**src/rtl/trng_pkg.sv**
```systemverilog
// Shared types and constants for the TRNG harvester slice.
package trng_pkg;

  localparam int unsigned TRNG_W = 32;
  localparam logic [TRNG_W-1:0] ALL0 = '0;
  localparam logic [TRNG_W-1:0] ALL1 = '1;

  typedef enum logic [2:0] {
    IDLE,
    TRIG,
    WAIT,
    CAPT,
    CHECK
  } harvest_state_e;

  // A word counts toward the repetition run if it repeats, or is stuck-at-0/1.
  function automatic logic is_rep_word(input logic [TRNG_W-1:0] word,
                                       input logic [TRNG_W-1:0] last);
    return (word == last) || (word == ALL0) || (word == ALL1);
  endfunction

endpackage

```
**src/rtl/trng_word_fifo.sv**
```systemverilog
// Synchronous first-word-fall-through FIFO with occupancy output.
module trng_word_fifo #(
  parameter int unsigned WIDTH = 32,
  parameter int unsigned DEPTH = 8
) (
  input  logic                     clk,
  input  logic                     rst_n,
  input  logic                     i_flush,
  input  logic                     i_push,
  input  logic [WIDTH-1:0]         i_data,
  input  logic                     i_pop,
  output logic [WIDTH-1:0]         o_data,
  output logic                     o_valid,
  output logic [$clog2(DEPTH):0]   o_level
);

  localparam int unsigned AW = $clog2(DEPTH);

  logic [WIDTH-1:0] r_mem [DEPTH];
  logic [AW-1:0]    r_wptr;
  logic [AW-1:0]    r_rptr;
  logic [AW:0]      r_level;
  logic             w_empty;
  logic             w_full;
  logic             w_push;
  logic             w_pop;

  assign w_empty = (r_level == '0);
  assign w_full  = (r_level == (AW+1)'(DEPTH));
  assign w_pop   = i_pop && !w_empty;
  assign w_push  = i_push && (!w_full || w_pop);

  always_ff @(posedge clk or negedge rst_n) begin
    if (!rst_n) begin
      r_wptr  <= '0;
      r_rptr  <= '0;
      r_level <= '0;
    end else if (i_flush) begin
      r_wptr  <= '0;
      r_rptr  <= '0;
      r_level <= '0;
    end else begin
      if (w_push) r_wptr <= r_wptr + AW'(1);
      if (w_pop)  r_rptr <= r_rptr + AW'(1);
      if (w_push && !w_pop)      r_level <= r_level + (AW+1)'(1);
      else if (!w_push && w_pop) r_level <= r_level - (AW+1)'(1);
    end
  end

  always_ff @(posedge clk) begin
    if (w_push && !i_flush) r_mem[r_wptr] <= i_data;
  end

  assign o_data  = w_empty ? '0 : r_mem[r_rptr];
  assign o_valid = !w_empty;
  assign o_level = r_level;

endmodule

```
**src/rtl/trng_harvester.sv**
```systemverilog
// Reader side of the ring-oscillator TRNG sampler: request, capture, health-screen
// and buffer 32-bit words for a valid/ready consumer.
module trng_harvester
  import trng_pkg::*;
#(
  parameter int unsigned FIFO_DEPTH  = 8,
  parameter int unsigned WARMUP      = 4,
  parameter int unsigned REP_LIMIT   = 3,
  parameter int unsigned TIMEOUT_CYC = 4096
) (
  input  logic                          clk,
  input  logic                          rst_n,
  input  logic                          enable,
  input  logic                          flush,
  input  logic                          fail_clr,
  output logic                          trng_en,
  output logic                          trng_trig,
  output logic                          trng_clear,
  input  logic [TRNG_W-1:0]             trng_data,
  input  logic [TRNG_W-1:0]             trng_count,
  output logic [TRNG_W-1:0]             rd_data,
  output logic                          rd_valid,
  input  logic                          rd_ready,
  output logic [$clog2(FIFO_DEPTH):0]   fifo_level,
  output logic                          health_fail,
  output logic                          timeout_err
);

  localparam int unsigned LW  = $clog2(FIFO_DEPTH) + 1;
  localparam int unsigned WUW = $clog2(WARMUP + 2);
  localparam int unsigned TW  = $clog2(TIMEOUT_CYC + 1);
  localparam int unsigned RW  = $clog2(REP_LIMIT + 1);

  harvest_state_e    r_state;
  logic              r_tcnt;
  logic [TRNG_W-1:0] r_snap;
  logic [TRNG_W-1:0] r_word;
  logic [TRNG_W-1:0] r_last;
  logic [WUW-1:0]    r_warm;
  logic [TW-1:0]     r_timer;
  logic [RW-1:0]     r_rep;
  logic              r_trig;
  logic              r_clear;
  logic              r_hfail;
  logic              r_tout;
  logic              r_en_d;

  logic [RW-1:0]     w_rep_next;
  logic              w_trip;
  logic              w_push;
  logic [LW-1:0]     w_level;

  assign w_rep_next = is_rep_word(r_word, r_last) ? r_rep + RW'(1) : RW'(1);
  assign w_trip     = (w_rep_next >= RW'(REP_LIMIT));
  assign w_push     = (r_state == CHECK) && enable && !flush && (r_warm == '0) && !w_trip;

  trng_word_fifo #(
    .WIDTH (TRNG_W),
    .DEPTH (FIFO_DEPTH)
  ) u_fifo (
    .clk     (clk),
    .rst_n   (rst_n),
    .i_flush (flush),
    .i_push  (w_push),
    .i_data  (r_word),
    .i_pop   (rd_ready),
    .o_data  (rd_data),
    .o_valid (rd_valid),
    .o_level (w_level)
  );

  // fail_clr is applied first so a simultaneous trip or timeout below overrides it.
  always_ff @(posedge clk or negedge rst_n) begin
    if (!rst_n) begin
      r_state <= IDLE;
      r_tcnt  <= 1'b0;
      r_snap  <= '0;
      r_word  <= '0;
      r_last  <= '0;
      r_warm  <= WUW'(WARMUP);
      r_timer <= '0;
      r_rep   <= '0;
      r_trig  <= 1'b0;
      r_clear <= 1'b0;
      r_hfail <= 1'b0;
      r_tout  <= 1'b0;
      r_en_d  <= 1'b0;
    end else begin
      r_en_d  <= enable;
      r_clear <= flush;
      if (fail_clr) begin
        r_hfail <= 1'b0;
        r_tout  <= 1'b0;
        r_rep   <= '0;
      end
      if (flush) begin
        r_state <= IDLE;
        r_trig  <= 1'b0;
        r_warm  <= WUW'(WARMUP);
        r_rep   <= '0;
      end else if (!enable) begin
        r_state <= IDLE;
        r_trig  <= 1'b0;
      end else begin
        if (!r_en_d) r_warm <= WUW'(WARMUP);
        case (r_state)
          IDLE: begin
            if ((w_level < LW'(FIFO_DEPTH)) && !r_hfail) begin
              r_state <= TRIG;
              r_snap  <= trng_count;
              r_trig  <= 1'b1;
              r_tcnt  <= 1'b0;
            end
          end
          TRIG: begin
            if (r_tcnt) begin
              r_trig  <= 1'b0;
              r_timer <= '0;
              r_state <= WAIT;
            end else begin
              r_tcnt <= 1'b1;
            end
          end
          WAIT: begin
            if (trng_count != r_snap) begin
              r_state <= CAPT;
            end else if (r_timer == TW'(TIMEOUT_CYC - 1)) begin
              r_tout  <= 1'b1;
              r_state <= IDLE;
            end else begin
              r_timer <= r_timer + TW'(1);
            end
          end
          CAPT: begin
            r_word  <= trng_data;
            r_state <= CHECK;
          end
          CHECK: begin
            if (r_warm != '0) begin
              r_warm <= r_warm - WUW'(1);
            end else begin
              r_last <= r_word;
              r_rep  <= w_rep_next;
              if (w_trip) r_hfail <= 1'b1;
            end
            r_state <= IDLE;
          end
          default: r_state <= IDLE;
        endcase
      end
    end
  end

  assign trng_en     = enable;
  assign trng_trig   = r_trig;
  assign trng_clear  = r_clear;
  assign fifo_level  = w_level;
  assign health_fail = r_hfail;
  assign timeout_err = r_tout;

endmodule
```
**config.mk**
```make
export PLATFORM = asap7
export DESIGN_NAME = trng_harvester
export DESIGN_NICKNAME = d
export VERILOG_FILES = /design/src/rtl/trng_pkg.sv /design/src/rtl/trng_word_fifo.sv /design/src/rtl/trng_harvester.sv
export SDC_FILE = /design/constraint.sdc
export NUM_CORES = 1
export LEC_CHECK = 0
export ABC_AREA = 0
export BUFFER_PORTS_ARGS = -buffer_cell BUFx2_ASAP7_75t_R
export CORE_MARGIN = 2
export CORE_UTILIZATION = 45
export CORNER = WC
export CTS_BUF_LIST = BUFx16f_ASAP7_75t_R
export DETAILED_ROUTE_END_ITERATION = 7
export PLACE_DENSITY_LB_ADDON = 0.05
export SYNTH_ARGS = -nofsm -noshare
export SYNTH_HDL_FRONTEND = slang
export SYNTH_HIERARCHICAL = 1
export SYNTH_MINIMUM_KEEP_SIZE = 0
export SYNTH_SLANG_ARGS = --single-unit
```
**constraint.sdc**
```tcl
# times in ps, capacitances in fF
create_clock -name clk -period 1020 [get_ports clk]
set_clock_uncertainty 20 [all_clocks]
set_input_delay 153 -clock clk [delete_from_list [all_inputs] [get_ports clk]]
set_output_delay 153 -clock clk [all_outputs]
set_load 2 [all_outputs]
```
**asap7_excerpts/config.mk**
```make
# From asap7/config.mk (excerpt)
# The design's config.mk overrides what is set with ?=.
export DONT_USE_CELLS          = *x1p*_ASAP7* *xp*_ASAP7*
export DONT_USE_CELLS          += SDF* ICG*
export MIN_ROUTING_LAYER       ?= M2
export MIN_CLK_ROUTING_LAYER   ?= M4
export MAX_ROUTING_LAYER       ?= M7
```
**asap7_excerpts/tech.lef**
```lef
# From asap7/lef/asap7_tech_1x_201209.lef (excerpt)
LAYER M2
  TYPE ROUTING ;
  DIRECTION HORIZONTAL ;
  WIDTH 0.018 ;
  PITCH 0.045 0.036 ;
END M2
LAYER M3
  TYPE ROUTING ;
  DIRECTION VERTICAL ;
  PITCH 0.036 ;
  WIDTH 0.018 ;
END M3
LAYER M4
  TYPE ROUTING ;
  DIRECTION HORIZONTAL ;
  PITCH 0.048 ;
  WIDTH 0.024 ;
END M4
LAYER M5
  TYPE ROUTING ;
  DIRECTION VERTICAL ;
  PITCH 0.048 ;
  WIDTH 0.024 ;
END M5
LAYER M6
  TYPE ROUTING ;
  DIRECTION HORIZONTAL ;
  PITCH 0.064 ;
  WIDTH 0.032 ;
END M6
LAYER M7
  TYPE ROUTING ;
  DIRECTION VERTICAL ;
  PITCH 0.064 ;
  WIDTH 0.032 ;
  TYPE ROUTING ;
  DIRECTION VERTICAL ;
END M7
# From asap7/lef/asap7sc7p5t_28_R_1x_220121a.lef (excerpt)
SITE asap7sc7p5t
  CLASS CORE ;
  SIZE 0.054 BY 0.270 ;
END asap7sc7p5t
```
**asap7_excerpts/setRC.tcl**
```tcl
# From asap7/setRC.tcl (excerpt)
# kohm/um and fF/um, for estimates until the routed wires are extracted.
set_layer_rc -layer M2 -resistance 4.62311E-02 -capacitance 1.84542E-01
set_layer_rc -layer M3 -resistance 3.63251E-02 -capacitance 1.53955E-01
set_layer_rc -layer M4 -resistance 2.03083E-02 -capacitance 1.89434E-01
set_layer_rc -layer M5 -resistance 1.93005E-02 -capacitance 1.71593E-01
set_layer_rc -layer M6 -resistance 1.18619E-02 -capacitance 1.76146E-01
set_layer_rc -layer M7 -resistance 1.25311E-02 -capacitance 1.47030E-01
set_wire_rc -signal -resistance 3.23151E-02 -capacitance 1.73323E-01
set_wire_rc -clock -resistance 5.13971E-02 -capacitance 1.44549E-01
```
**asap7_excerpts/cells.lib**
```liberty
/* Excerpt of the cell library that the flow read, with its values unchanged. It holds, for a
   selection of cell families, the type with the most total area after synthesis of the first run.
   It also covers part of the worst setup path after synthesis of the first run. Some of that path's
   arcs have their delay table, in full. Of an arc's conditions, only those that set its delay on
   the path are kept. Units and nominal conditions, the same in each file, are given once.
   Everything else is left out. */
/* asap7/lib/NLDM/asap7sc7p5t_AO_RVT_SS_nldm_211120.lib.gz */
library (asap7sc7p5t_AO_RVT_SS_nldm_211120) {
  delay_model : table_lookup;
  capacitive_load_unit (1,ff);
  leakage_power_unit : "1pW";
  time_unit : "1ps";
  voltage_unit : "1V";
  input_threshold_pct_fall : 50;
  input_threshold_pct_rise : 50;
  nom_temperature : 100;
  nom_voltage : 0.63;
  output_threshold_pct_fall : 50;
  output_threshold_pct_rise : 50;
  slew_lower_threshold_pct_fall : 10;
  slew_lower_threshold_pct_rise : 10;
  slew_upper_threshold_pct_fall : 90;
  slew_upper_threshold_pct_rise : 90;
  operating_conditions (PVT_0P63V_100C) {
    process : 1;
    temperature : 100;
    voltage : 0.63;
  }
  cell (AO21x1_ASAP7_75t_R) {
    area : 0.08748;
    leakage_power () {
      value : 1595.57;
    }
    pin (Y) {
      direction : output;
      function : "(A1 * A2) + (B)";
    }
    pin (A1) {
      direction : input;
      capacitance : 0.514506;
    }
    pin (A2) {
      direction : input;
      capacitance : 0.528252;
    }
    pin (B) {
      direction : input;
      capacitance : 0.529141;
    }
  }
}
/* asap7/lib/NLDM/asap7sc7p5t_SEQ_RVT_SS_nldm_220123.lib */
library (asap7sc7p5t_SEQ_RVT_SS_nldm_220123) {
  cell (DFFHQNx1_ASAP7_75t_R) {
    area : 0.2916;
    leakage_power () {
      value : 3148.24;
    }
    pin (QN) {
      direction : output;
      function : "IQN";
    }
    pin (CLK) {
      direction : input;
      capacitance : 0.446638;
    }
    pin (D) {
      direction : input;
      capacitance : 0.524726;
    }
    ff (IQN,IQNN) {
      clocked_on : "CLK";
      next_state : "!D";
    }
  }
}
/* asap7/lib/NLDM/asap7sc7p5t_SIMPLE_RVT_SS_nldm_211120.lib.gz */
library (asap7sc7p5t_SIMPLE_RVT_SS_nldm_211120) {
  lu_table_template (delay_template_7x7_x1) {
    variable_1 : input_net_transition;
    variable_2 : total_output_net_capacitance;
  }
  cell (AND2x2_ASAP7_75t_R) {
    area : 0.08748;
    pin (Y) {
      direction : output;
      function : "(A * B)";
      timing () {
        related_pin : "B";
        timing_sense : positive_unate;
        timing_type : combinational;
        cell_fall (delay_template_7x7_x1) {
          index_1 ("5, 10, 20, 40, 80, 160, 320");
          index_2 ("1.44, 2.88, 5.76, 11.52, 23.04, 46.08, 92.16");
          values ( \
            "28.4799, 33.1928, 41.1152, 55.6228, 83.7529, 139.663, 251.243", \
            "30.1334, 34.8366, 42.7967, 57.3146, 85.4659, 141.352, 252.937", \
            "33.7086, 38.4094, 46.3877, 60.9097, 89.1309, 145.002, 256.54", \
            "40.9098, 45.5245, 53.4123, 67.8477, 96.0312, 151.862, 263.44", \
            "52.0512, 57.0897, 65.2995, 79.9126, 107.983, 163.351, 274.894", \
            "67.3305, 72.7524, 81.4372, 96.4364, 124.595, 180.207, 290.629", \
            "87.5312, 93.6967, 103.125, 118.586, 147.11, 203.057, 314.595" \
          );
        }
      }
    }
    pin (A) {
      direction : input;
      capacitance : 0.447496;
    }
    pin (B) {
      direction : input;
      capacitance : 0.490388;
    }
  }
  cell (AND3x1_ASAP7_75t_R) {
    area : 0.08748;
    leakage_power () {
      value : 1507.8;
    }
    pin (Y) {
      direction : output;
      function : "(A * B * C)";
    }
    pin (A) {
      direction : input;
      capacitance : 0.548668;
    }
    pin (B) {
      direction : input;
      capacitance : 0.511133;
    }
    pin (C) {
      direction : input;
      capacitance : 0.510343;
    }
  }
  cell (FAx1_ASAP7_75t_R) {
    area : 0.20412;
    pin (CON) {
      direction : output;
      function : "(!A * !B) + (!A * !CI) + (!B * !CI)";
      timing () {
        related_pin : "CI";
        timing_sense : negative_unate;
        timing_type : combinational;
        when : "(!A * B)";
        cell_rise (delay_template_7x7_x1) {
          index_1 ("5, 10, 20, 40, 80, 160, 320");
          index_2 ("0.72, 1.44, 2.88, 5.76, 11.52, 23.04, 46.08");
          values ( \
            "27.9516, 37.3704, 55.892, 92.704, 166.124, 312.832, 606.115", \
            "29.31, 38.8267, 57.3897, 94.336, 167.778, 314.371, 607.774", \
            "32.0129, 41.5366, 60.1928, 97.097, 170.549, 317.345, 610.632", \
            "38.159, 47.5405, 66.3862, 103.154, 176.615, 323.43, 616.578", \
            "48.9991, 60.1423, 78.7871, 115.905, 189.378, 335.944, 628.896", \
            "62.8874, 77.562, 102.234, 142.413, 215.432, 362.049, 653.64", \
            "81.2644, 100.136, 133.055, 185.991, 268.186, 413.807, 706.208" \
          );
        }
      }
    }
    pin (SN) {
      direction : output;
      function : "(A * B * !CI) + (A * !B * CI) + (!A * B * CI) + (!A * !B * !CI)";
    }
    pin (A) {
      direction : input;
      capacitance : 1.68142;
    }
    pin (B) {
      direction : input;
      capacitance : 1.83977;
    }
    pin (CI) {
      direction : input;
      capacitance : 1.3961;
    }
  }
  cell (OR5x1_ASAP7_75t_R) {
    area : 0.11664;
    pin (Y) {
      direction : output;
      function : "(A) + (B) + (C) + (D) + (E)";
      timing () {
        related_pin : "B";
        timing_sense : positive_unate;
        timing_type : combinational;
        cell_fall (delay_template_7x7_x1) {
          index_1 ("5, 10, 20, 40, 80, 160, 320");
          index_2 ("0.72, 1.44, 2.88, 5.76, 11.52, 23.04, 46.08");
          values ( \
            "63.3531, 70.4435, 81.6111, 99.6817, 130.613, 187.711, 299.419", \
            "64.3206, 71.3741, 82.5929, 100.613, 131.57, 188.662, 300.38", \
            "66.0854, 73.1558, 84.3325, 102.435, 133.337, 190.428, 302.153", \
            "69.7528, 76.8357, 87.997, 106.074, 137.014, 194.122, 305.833", \
            "77.7018, 84.7961, 96.0187, 114.054, 145.009, 202.145, 313.858", \
            "89.0034, 96.3263, 107.971, 126.615, 158.249, 215.455, 327.213", \
            "107.093, 114.879, 126.928, 146.015, 177.597, 236.131, 348.375" \
          );
        }
      }
    }
    pin (A) {
      direction : input;
      capacitance : 0.483058;
    }
    pin (B) {
      direction : input;
      capacitance : 0.434739;
    }
    pin (C) {
      direction : input;
      capacitance : 0.433194;
    }
    pin (D) {
      direction : input;
      capacitance : 0.434474;
    }
    pin (E) {
      direction : input;
      capacitance : 0.47167;
    }
  }
}
```
# The excerpt's cells in the synthesized netlist of the first run
[synth_cells_by_type]
columns = ["cell_type", "n", "total_area_um2"]
rows = [
  ["DFFHQNx1", 256, 74.650],
  ["AND3x1", 246, 21.520],
  ["AO21x1", 234, 20.470],
  ["AND2x2", 14, 1.225],
  ["OR5x1", 10, 1.166],
  ["FAx1", 1, 0.204],
  ["types not in the excerpt (41)", 1434, 166.008],
  ["total", 2195, 285.243],
]

# Slew, load and delay along the worst setup path after synthesis of the first run
# Ideal clock, no wire load.
[synth_launch]
path_type = "register to register"
launch_clock_arrival_ps = 0.0
[synth_arcs]
columns = ["cell_type", "arc", "edge_in_out", "input_slew_ps", "load_cap_fF", "arc_delay_ps", "t_out_ps"]
rows = [
  ["DFFASRHQNx1", "CLK to QN", "rise to fall", 0.0, 3.37, 105.6, 105.6],
  ["XOR2x2", "B to Y", "fall to fall", 64.7, 0.52, 50.6, 156.1],
  ["OR4x1", "D to Y", "fall to fall", 15.3, 0.47, 56.7, 212.8],
  ["OR5x1", "E to Y", "fall to fall", 19.8, 0.43, 70.9, 283.7],
  ["OR5x1", "B to Y", "fall to fall", 22.9, 0.48, 64.3, 348.0],
  ["OA211x2", "A2 to Y", "fall to fall", 23.4, 1.89, 55.4, 403.3],
  ["OR3x1", "C to Y", "fall to fall", 26.8, 1.52, 53.6, 456.9],
  ["AND2x2", "B to Y", "fall to fall", 27.6, 0.51, 33.4, 490.3],
  ["BUFx2", "A to Y", "fall to fall", 12.0, 5.47, 41.8, 532.1],
  ["AND5x1", "E to Y", "fall to fall", 34.1, 0.86, 45.4, 577.5],
  ["AO31x2", "B to Y", "fall to fall", 15.6, 4.33, 41.0, 618.5],
  ["FAx1", "CI to CON", "fall to rise", 28.5, 1.45, 44.1, 662.6],
  ["NOR2x1", "B to Y", "rise to fall", 78.1, 0.36, 23.9, 686.6],
  ["OA211x2", "B to Y", "fall to fall", 23.1, 1.38, 58.4, 745.0],
  ["OR3x1", "C to Y", "fall to fall", 24.2, 1.03, 49.4, 794.4],
  ["AOI21x1", "A1 to Y", "fall to rise", 22.0, 0.53, 17.0, 811.4],
]
[synth_capture]
t_arrival_ps = 811.4
required_ps = 963.2
slack_ps = 151.7

==> flow_summary.json, run 1 <==
{
  "io_buffer_count": 111,
  "postSynthAreaPerCell_sq_um": 0.130,
  "nNetsFinal": 2397,
  "nFillCells": 3220,
  "crit_type": "flip-flop to flip-flop",
  "powerDensity_mw_per_mm2": 3270,
  "worst_hold_path_type": "input pin to flip-flop",
  "rows": 92,
  "worst_pin_slew_ps": 278,
  "grt_pass1_wl_um": 9820,
  "setup_viol": 0,
  "grt_pass1_vias": 17400,
  "hold_viol": 0,
  "holdCritStartpoint": "enable",
  "antenna_cells": 0,
  "r2r_end": "u_fifo/o_level[2]",
  "start_kind": "flip-flop",
  "cts_tree": "built",
  "die-area_sq_um": 851,
  "cts_buffers": 24,
  "final_cell_area_sq_um": 304,
  "critPathMaxFanout": 9,
  "yosys_warnings": 33,
  "outcome": "completed",
  "routabilityCongestion": 0.549,
  "ctsLongestPathBuffers": 3,
  "post-route-drc-count": 0,
  "clock_latency_ps": 110,
  "ant_nets": 0,
  "cts_resized": 0,
  "holdPathEnd": "r_en_d",
  "overflow": 0,
  "wire_per_inst_um": 2.53,
  "dpl.hpwl_um": 3970,
  "holdPathStages": 1,
  "finalMaxSlewViolations": 0,
  "dr.pass1.iters": 4,
  "cts_hold_buffers": 0,
  "slew_headroom_pct": 13.0,
  "die_w_um": 29.2,
  "vias": 19300,
  "min_period_over_period_pct": 88.1,
  "io_pins": 112,
  "synth_area_sq_um": 285,
  "root_buffer": "BUFx16f",
  "drive_above_1_share_pct": 23.8,
  "syn_inst": 2195,
  "wl_um": 6530,
  "area_growth_pct": 6.55,
  "setup_tns_ps": 0,
  "post-route-min-period_ps": 899,
  "async_reset_ff_share_pct": 34.2,
  "rrSetupSlack_ps": 121,
  "initial_core_util_pct": 45.7,
  "cts_setup_buffers": 0,
  "max_freq_mhz": 1110,
  "cts.sinks": 389,
  "rsz0062_at_grt": "no",
  "ys_seq_elements": 389,
  "p_leak_nw": 3690,
  "ys_seq_area_share_pct": 43.8,
  "reg2reg_from": "r_word[31]",
  "grt.total_usage_pct": 8.83,
  "core-area_sq_um": 624,
  "worstPathRequired_ps": 1069,
  "cap_viol_max_count": 0,
  "cts.htree.levels": 1,
  "synthDistinctLibCells": 47,
  "die_y_um": 29.2,
  "critPathArrivalTime_ps": 948,
  "drt_iter0_markers": 544,
  "grt_max_degree": 79,
  "cts.clk_slew.worst_paths_ps": 22,
  "place_area_sq_um": 295,
  "worst-r2r-cell-count": 14,
  "critPathCaptureType": "flip-flop",
  "worst_ir_drop_vdd_mv": 1.21,
  "vias_per_cell": 7.49,
  "synth_ff_type": "DFFHQNx1"
}
-- per-layer routing --
metal	track usage [%]	wire (um)
M7	0	0
M6	0	0
M5	1.10	95
M4	2.42	545
M3	17.2	3040
M2	22.3	2850
-- power breakdown --
part	total (W)	leakage, nW	internal, W	switching [W]
Combinational	0.000312	2450	0.000154	0.000155
Sequential	0.000415	1040	0.000379	0.0000356
Clock	0.000268	197	0.000140	0.000128
Total	0.000995	3690	0.000673	0.000318
-- flip-flops by register name (all words and copies together), names as in the netlist --
signal          cells
health_fail         1
r_en_d              1
r_last             32
r_rep               2
r_snap             32
r_state             3
r_tcnt              1
r_timer            13
r_warm              3
r_word             32
timeout_err         1
trng_clear          1
trng_trig           1
u_fifo/o_level      4
u_fifo/r_mem      256
u_fifo/r_rptr       3
u_fifo/r_wptr       3
-- cell families after synthesis --
| group | after synthesis | share of synthesized area [%] |
|---|---|---|
| compound gates | 583 | 21.1 |
| xor+xnor | 60 | 3.37 |
| fa+ha+maj | 1 | 0.0716 |
| buf+inv | 468 | 9.67 |
| flops | 389 | 43.8 |
| other cells | 2 | 0.0307 |
| simple gates | 692 | 21.9 |
-- how the worst max path moves through the flow --
| stage | slack, ps | to | depth (start not counted) | start |
|---|---|---|---|---|
| after floorplan | 152 | u_fifo/o_level[2] | 15 | r_word[31] |
| after global placement | 137 | u_fifo/o_level[2] | 14 | r_word[31] |
| after detailed placement | 128 | u_fifo/o_level[2] | 14 | r_word[31] |
| after CTS | 116 | u_fifo/o_level[2] | 14 | r_word[31] |
| after global routing | 92 | u_fifo/o_level[2] | 14 | r_word[31] |
| final | 121 | u_fifo/o_level[2] | 14 | r_word[31] |
-- Yosys cell counts, types with 2 or more instances --
library cell / count / area (sq um)
AND2x2: 14 / 1.22
AND3x1: 246 / 21.5
AND4x1: 20 / 2.04
AND4x2: 2 / 0.233
AND5x1: 9 / 1.05
AO21x1: 234 / 20.5
AO21x2: 97 / 9.90
AO22x1: 2 / 0.262
AO31x2: 2 / 0.467
AOI211x1: 3 / 0.525
AOI21x1: 38 / 4.43
AOI22x1: 2 / 0.292
BUFx2: 101 / 7.36
BUFx3: 38 / 3.32
BUFx4f: 7 / 0.816
BUFx6f: 17 / 2.48
DFFASRHQNx1: 133 / 50.4
DFFHQNx1: 256 / 74.6
INVx1: 303 / 13.3
NAND2x1: 171 / 15.0
NAND2x2: 6 / 0.875
NOR2x1: 104 / 9.10
OA211x2: 139 / 16.2
OA21x2: 44 / 4.49
OA31x2: 2 / 0.437
OAI21x1: 10 / 1.17
OAI22x1: 7 / 1.02
OR2x2: 5 / 0.437
OR2x4: 2 / 0.233
OR3x1: 80 / 7.00
OR4x1: 17 / 1.74
OR5x1: 10 / 1.17
TIEHIx1: 2 / 0.0875
XNOR2x2: 2 / 0.321
XOR2x2: 58 / 9.30
-- metrics by stage --
stage	utilization (%)	hold WS (ps)	cells	setup slack, ps	power [W]
detailed placement	47.2	67.6	2531	128	0.000739
global route	48.7	37.6	2575	91.7	0.00103
CTS	48.7	35.4	2575	116	0.00100
floorplan	-	62.9	2326	152	0.000680
finish	48.7	42.9	2575	121	0.000995
global placement	47.2	67.2	2531	137	0.000737
-- worst max-delay path, stage by stage (launching register included) --
cell and delay [ps]:
DFFASRHQNx1 117, XOR2x2 52, OR4x1 60, OR5x1 73
OR5x1 68, OA211x2 59, OR3x1 56, AND2x2 52
AND5x1 49, AO31x2 43, FAx1 49, NOR2x1 28
OA211x2 60, OR3x1 51, AOI21x1 18
-- layout by cell type, fill, tap and decap left out, types with 44 or more instances in the layout --
master	instances
OA211x2	139
OA21x2	44
XOR2x2	58
DFFHQNx1	256
DFFASRHQNx1	133
TIEHIx1	133
NAND2x1	171
AND3x1	246
NOR2x1	104
BUFx2	117
OR3x1	80
AO21x2	97
INVx1	308
AO21x1	234
-- area by class of cell --
| class | instances | area [sq um] | share of cell area, % |
|---|---|---|---|
| clock buffer | 26 | 8.34 | 2.74 |
| clock inverter | 18 | 1.05 | 0.345 |
| inverter | 304 | 13.4 | 4.40 |
| multi-input combinational | 1336 | 133 | 43.6 |
| sequential | 389 | 125 | 41.2 |
| tap | 231 | 6.74 | 2.22 |
| tie | 133 | 5.82 | 1.91 |
| timing repair buffer | 138 | 11.0 | 3.62 |
Note: power is estimated with default switching activity, not from simulation.
==> run 2: changes to the inputs <==
ABC_AREA = 1   (was 0)
CELL_PAD_IN_SITES_DETAIL_PLACEMENT = 2   (was default)
CELL_PAD_IN_SITES_GLOBAL_PLACEMENT = 2   (was default)
CORE_UTILIZATION = 44   (was 45)
==> run 2 against run 1 <==
Global-route usage decreased by 0.20 points. Fmax rose by 3.6%. Worst hold slack got worse by 3.2 ps. Non-clock buffer count up 23. Die area up 24%. Clock-buffer cell count grew 2. Critical path depth decreased by 2. Clock power up 7.5%. Synthesized cell count is 11% higher. Design area increased by 20%. Combinational power grew 41%. Critical path type unchanged. Largest power group is now combinational cells.
==> flow_summary.json, run 2 <==
{
  "critPathMaxFanout": 66,
  "r2r_end": "u_fifo/r_mem[7][9]",
  "die-area_sq_mm": 0.00105,
  "routabilityCongestion": 0.534,
  "async_reset_ff_share_pct": 34.2,
  "cts_hold_buffers": 0,
  "setup_viol": 0,
  "io_pins": 112,
  "cts_resized": 0,
  "cts.sinks": 389,
  "post-route-min-period_ps": 868,
  "yosys_warnings": 33,
  "largest_reg_flops": 256,
  "crit_type": "flip-flop to flip-flop",
  "setup_tns_ps": 0,
  "wire_per_inst_um": 2.72,
  "synthDistinctLibCells": 40,
  "outcome": "completed",
  "grt.total_usage_pct": 8.63,
  "vias_per_cell": 7.59,
  "drt_iter0_markers": 560,
  "worst-r2r-cell-count": 12,
  "die_w_um": 32.4,
  "rows": 104,
  "cts_setup_buffers": 0,
  "rrSetupSlack_ps": 152,
  "critical_path.slowest_cell": "DFFASRHQNx1",
  "grt_max_degree": 102,
  "crit_path_cell_trace": "NAND2x1, NOR2x1, AND3x1, AND2x2, AND2x2, INVx1, AOI21x1, AND3x1, BUFx6f, BUFx6f, NAND3x1, NAND2x2",
  "yosysTopAreaCell": "DFFHQNx1",
  "final_common_cell": "AO21x1",
  "cts.htree.levels": 1,
  "slew_headroom_pct": 20.2,
  "cts_buffers": 25,
  "grt_pass1_wl_um": 11800,
  "ctsLongestPathBuffers": 3,
  "powerDensity_mw_per_mm2": 3160,
  "worstPathRequired_ps": 1081,
  "worst_ir_drop_vdd_mv": 1.69,
  "start_kind": "flip-flop",
  "nFillCells": 4832,
  "root_buffer": "BUFx16f",
  "rsz0062_at_grt": "no",
  "worst_hold_path_type": "input pin to flip-flop",
  "grt_pass1_vias": 21200,
  "ys_seq_area_share_pct": 35.2,
  "whs_ps": 39.7,
  "finalMaxSlewViolations": 0,
  "critPathCaptureType": "flip-flop",
  "critPathArrivalTime_ps": 929,
  "hold_viol": 0,
  "reg2reg_from": "r_state[0]",
  "overflow": 0,
  "synth_area_sq_um": 356,
  "die_y_um": 32.4,
  "mostFrequentLayoutCells": "AO21x1 (471), NAND3x1 (273), DFFHQNx1 (256)",
  "yosysMostFrequentCell": "AO21x1",
  "worst_pin_slew_ps": 255,
  "cap_viol_max_count": 0,
  "syn_inst": 2434,
  "ant_nets": 0,
  "final_util_pct": 45.8,
  "dpl.hpwl_um": 5060,
  "antenna_cells": 0,
  "holdPathEnd": "r_en_d",
  "yosys.area.top_type_share_pct": 21.0,
  "wl_um": 7630,
  "clock_latency_ps": 112,
  "cts.clk_slew.worst_paths_ps": 22,
  "holdCritStartpoint": "enable",
  "post-route-drc-count": 0,
  "final_cell_area_sq_um": 365,
  "synth.area.top_cells": "DFFHQNx1 (21%), DFFASRHQNx1 (14%), NAND3x1 (12%), AO21x1 (12%), NAND2x2 (9.1%)",
  "vias": 21300,
  "io_buffer_count": 111,
  "slowest_delay_ps": 109,
  "nNetsFinal": 2597,
  "dr.pass1.iters": 4,
  "synth_ff_type": "DFFHQNx1",
  "initial_core_util_pct": 44.7,
  "p_leak_nw": 4020,
  "max_freq_mhz": 1150,
  "area_growth_pct": 2.61,
  "top_register": "u_fifo/r_mem",
  "core-area_sq_um": 796,
  "holdPathStages": 1,
  "ys_seq_elements": 389,
  "postSynthAreaPerCell_sq_um": 0.146,
  "place_area_sq_um": 355,
  "cts_tree": "built",
  "drive_above_1_share_pct": 21.7,
  "min_period_over_period_pct": 85.1,
  "synth_commonest_cells": "AO21x1 (471), NAND3x1 (273), DFFHQNx1 (256), NAND2x2 (223), NOR2x1 (170)"
}
-- run 2: changes by cell type in the layout (fill, tap and decap cells not counted), moves of 33 or more --
cell,delta
OA211x2,-137
INVx1,-165
XOR2x2,-33
NAND2x2,+217
OA21x2,-39
AO21x1,+237
XNOR2x2,+41
AND3x1,-187
AOI221x1,+60
AO21x2,-76
NAND2x1,-58
NAND3x1,+273
NOR2x1,+66
-- run 2: layer usage --
metal,vias to the layer above,GRT usage [%],wire length (um)
M7,-,0,0
M6,0,0,0
M5,0,1.01,124
M4,90,1.63,396
M3,580,18.2,3830
M2,12500,20.8,3280
M1,8131,-,-
-- run 2: how the worst max path moves through the flow --
stage               start                   to  slack (ps)  cells after the start
5_1_grt        r_state[0]   u_fifo/r_mem[7][9]         118                     12
4_1_cts        r_state[0]   u_fifo/r_mem[4][5]         165                     11
3_3_place_gp        flush  u_fifo/r_mem[0][25]         179                     10
6_report       r_state[0]   u_fifo/r_mem[7][9]         152                     12
2_1_floorplan  r_state[0]    u_fifo/o_level[2]         263                     15
3_5_place_dp        flush   u_fifo/r_mem[4][5]         159                     10
-- run 2: critical path: cells and delay by family (launching register included) --
family	cells	cell delay (ps)
AOI/OAI and AO/OA	1	48
and+or+nand+nor	8	455
buffers and inverters	3	156
DFF	1	109
-- run 2: cell families (layout without fill, tap and decap cells) --
logic type | after synthesis | in the layout | share of synthesized area [%]
compound gates | 601 | 601 | 17.2
xor+xnor | 100 | 100 | 4.64
flops | 389 | 389 | 35.2
buf+inv | 374 | 354 | 9.58
simple gates | 967 | 967 | 33.3
fa+ha+maj | 1 | 1 | 0.0574
other cells | 2 | 133 | 0.0246
-- run 2: power breakdown --
part	switching [W]	total (W)	internal [W]
clock network	0.000136	0.000288	0.000152
registers	0.0000458	0.000424	0.000377
logic	0.000260	0.000440	0.000178
total	0.000442	0.00115	0.000706
-- run 2: through the flow --
step / total power [W] / setup WS, ps / cells
finish: 0.00115 / 152 / 2806
global route: 0.00120 / 118 / 2806
CTS: 0.00117 / 165 / 2806
detailed placement: 0.000883 / 159 / 2760
global placement: 0.000878 / 179 / 2760
floorplan: 0.000769 / 263 / 2565
-- run 2: final cells by class --
class / instances / area [sq um] / share of cell area [%]
clock buffers: 28 / 8.98 / 2.46
inverters: 147 / 6.69 / 1.83
flip-flops and latches: 389 / 125 / 34.3
tie cells: 133 / 5.82 / 1.59
well taps: 261 / 7.61 / 2.09
multi-input cells: 1669 / 196 / 53.8
clock inverters: 18 / 1.20 / 0.328
repair buffers: 161 / 13.1 / 3.60
==> run 3: changes to the inputs <==
ABC_AREA = default   (was 1)
CORE_UTILIZATION = 41   (was 44)
==> run 3 against run 2 <==
Worst setup slack lost 61 ps. Worst hold slack worse by 1.7 ps. Sequential share of layout area grew 6.6 points. Non-clock buffer count down 5. Fmax fell by 6.5%. Cell count is 7.2% lower. Sequential power down 3%. Clock power shrank 5%. Power shrank 13%. Critical path type unchanged. Critical endpoint is now u_fifo/r_mem[6][7]. Largest cell class unchanged. Largest power group is now sequential cells.
==> flow_summary.json, run 3 (synthesis results as in run 1) <==
{
  "outcome": "completed",
  "grt.total_usage_pct": 9.25,
  "instances_no_fill": 2605,
  "cts_resized": 0,
  "crit_type": "flip-flop to flip-flop",
  "critPathCaptureType": "flip-flop",
  "place_ws_ps": 103,
  "mostFrequentLayoutCells": "INVx1 (304), DFFHQNx1 (256), AND3x1 (246)",
  "vias_per_cell": 7.61,
  "start_kind": "flip-flop",
  "worst_pin_slew_ps": 255,
  "die_y_um": 30.4,
  "rows": 97,
  "drive_above_1_share_pct": 24.5,
  "core-area_sq_um": 689,
  "slowest_delay_ps": 121,
  "fin_ws_ps": 91.6,
  "post-route-drc-count": 0,
  "worst-r2r-cell-count": 11,
  "worst_ir_drop_vdd_mv": 1.51,
  "post-route-min-period_ps": 928,
  "powerDensity_mw_per_mm2": 3290,
  "ctsLongestPathBuffers": 3,
  "wl_um": 7330,
  "critical_path.slowest_cell": "DFFASRHQNx1",
  "grt_pass1_wl_um": 11100,
  "setup_viol": 0,
  "cts.clk_slew.worst_paths_ps": 23,
  "die_w_um": 30.4,
  "initial_core_util_pct": 41.4,
  "top_register": "u_fifo/r_mem",
  "dr.pass1.iters": 4,
  "routabilityCongestion": 0.544,
  "hold_viol": 0,
  "vias": 19800,
  "overflow": 0,
  "io_pins": 112,
  "final_util_pct": 44.4,
  "grt_pass1_vias": 19200,
  "setup_tns_ps": 0,
  "nNetsFinal": 2415,
  "cts_buffers": 24,
  "cts_tree": "built",
  "rsz0062_at_grt": "no",
  "cts_setup_buffers": 0,
  "critPathMaxFanout": 19,
  "largest_reg_flops": 256,
  "worstPathRequired_ps": 1085,
  "io_buffer_count": 111,
  "slew_headroom_pct": 20.2,
  "wire_per_inst_um": 2.82,
  "clock_latency_ps": 110,
  "crit_path_cell_trace": "XOR2x2, OR4x1, OR5x1, OR5x1, OA211x2, OR3x1, AND2x2, OA211x2, NAND2x2, BUFx5, AO21x2",
  "cts.htree.levels": 1,
  "drt_iter0_markers": 456,
  "root_buffer": "BUFx16f",
  "cap_viol_max_count": 0,
  "min_period_over_period_pct": 91.0,
  "cts_hold_buffers": 0,
  "max_freq_mhz": 1080,
  "ant_nets": 0,
  "finalMaxSlewViolations": 0,
  "dp.cells": 2561,
  "critPathArrivalTime_ps": 994,
  "final_common_cell": "INVx1",
  "antenna_cells": 0,
  "dpl.hpwl_um": 4790,
  "p_leak_nw": 3720,
  "worst_hold_path_type": "input pin to async pin",
  "die-area_sq_um": 923,
  "area_growth_pct": 7.17,
  "grt_max_degree": 72,
  "cts.sinks": 389
}
## run 3: cell types whose count changed in the layout (fill, tap and decap cells not counted), moves of 76 or more
cell	delta
OA211x2	+137
AO21x2	+76
AND3x1	+187
INVx1	+161
NAND3x1	-273
NAND2x2	-217
AO21x1	-237
## run 3: layer usage
| metal | global-route usage, % | wire length, um |
|---|---|---|
| M3 | 19.2 | 3550 |
| M5 | 1.32 | 140 |
| M4 | 2.16 | 474 |
| M7 | 0 | 0 |
| M2 | 22.2 | 3170 |
| M6 | 0 | 0 |
## run 3: where the power goes
part / switching, W / total [W] / internal, W
combinational: 0.000163 / 0.000320 / 0.000155
clock: 0.000131 / 0.000273 / 0.000141
sequential: 0.0000335 / 0.000413 / 0.000378
## run 3: worst max-delay path: cells and delay by family, from the launching register on
kind | cells | cell delay [ps]
simple gates | 6 | 404
compound gates | 3 | 206
flops | 1 | 121
buf+inv | 1 | 79
xor+xnor | 1 | 56
## run 3: stage by stage
step	instance area (sq um)	power [W]	hold WS (ps)
2_1_floorplan	291	0.000680	62.9
3_3_place_gp	296	0.000742	66.4
3_5_place_dp	296	0.000746	68.2
4_1_cts	306	0.00101	35.0
5_1_grt	306	0.00104	36.8
6_report	306	0.00101	37.9
## run 3: cell type report
class	instances	area, sq um
well taps	243	7.09
repair buffers	156	12.3
fillers	4409	383
multi-input cells	1336	133
tie cells	133	5.82
clock inverters	18	1.18
clock buffers	26	8.34
flip-flops and latches	389	125
inverters	304	13.4
## run 3: final timing paths
path	from	endpoint	slack, ps
max reg2reg	r_word[7]	u_fifo/r_mem[6][7]	92
max	r_word[7]	u_fifo/r_mem[6][7]	92
min in group clk	enable	r_en_d	42
min	rst_n	u_fifo/o_level[1]	38
max in group asynchronous	rst_n	r_last[3]	724
min reg2reg	r_timer[10]	r_timer[10]	68
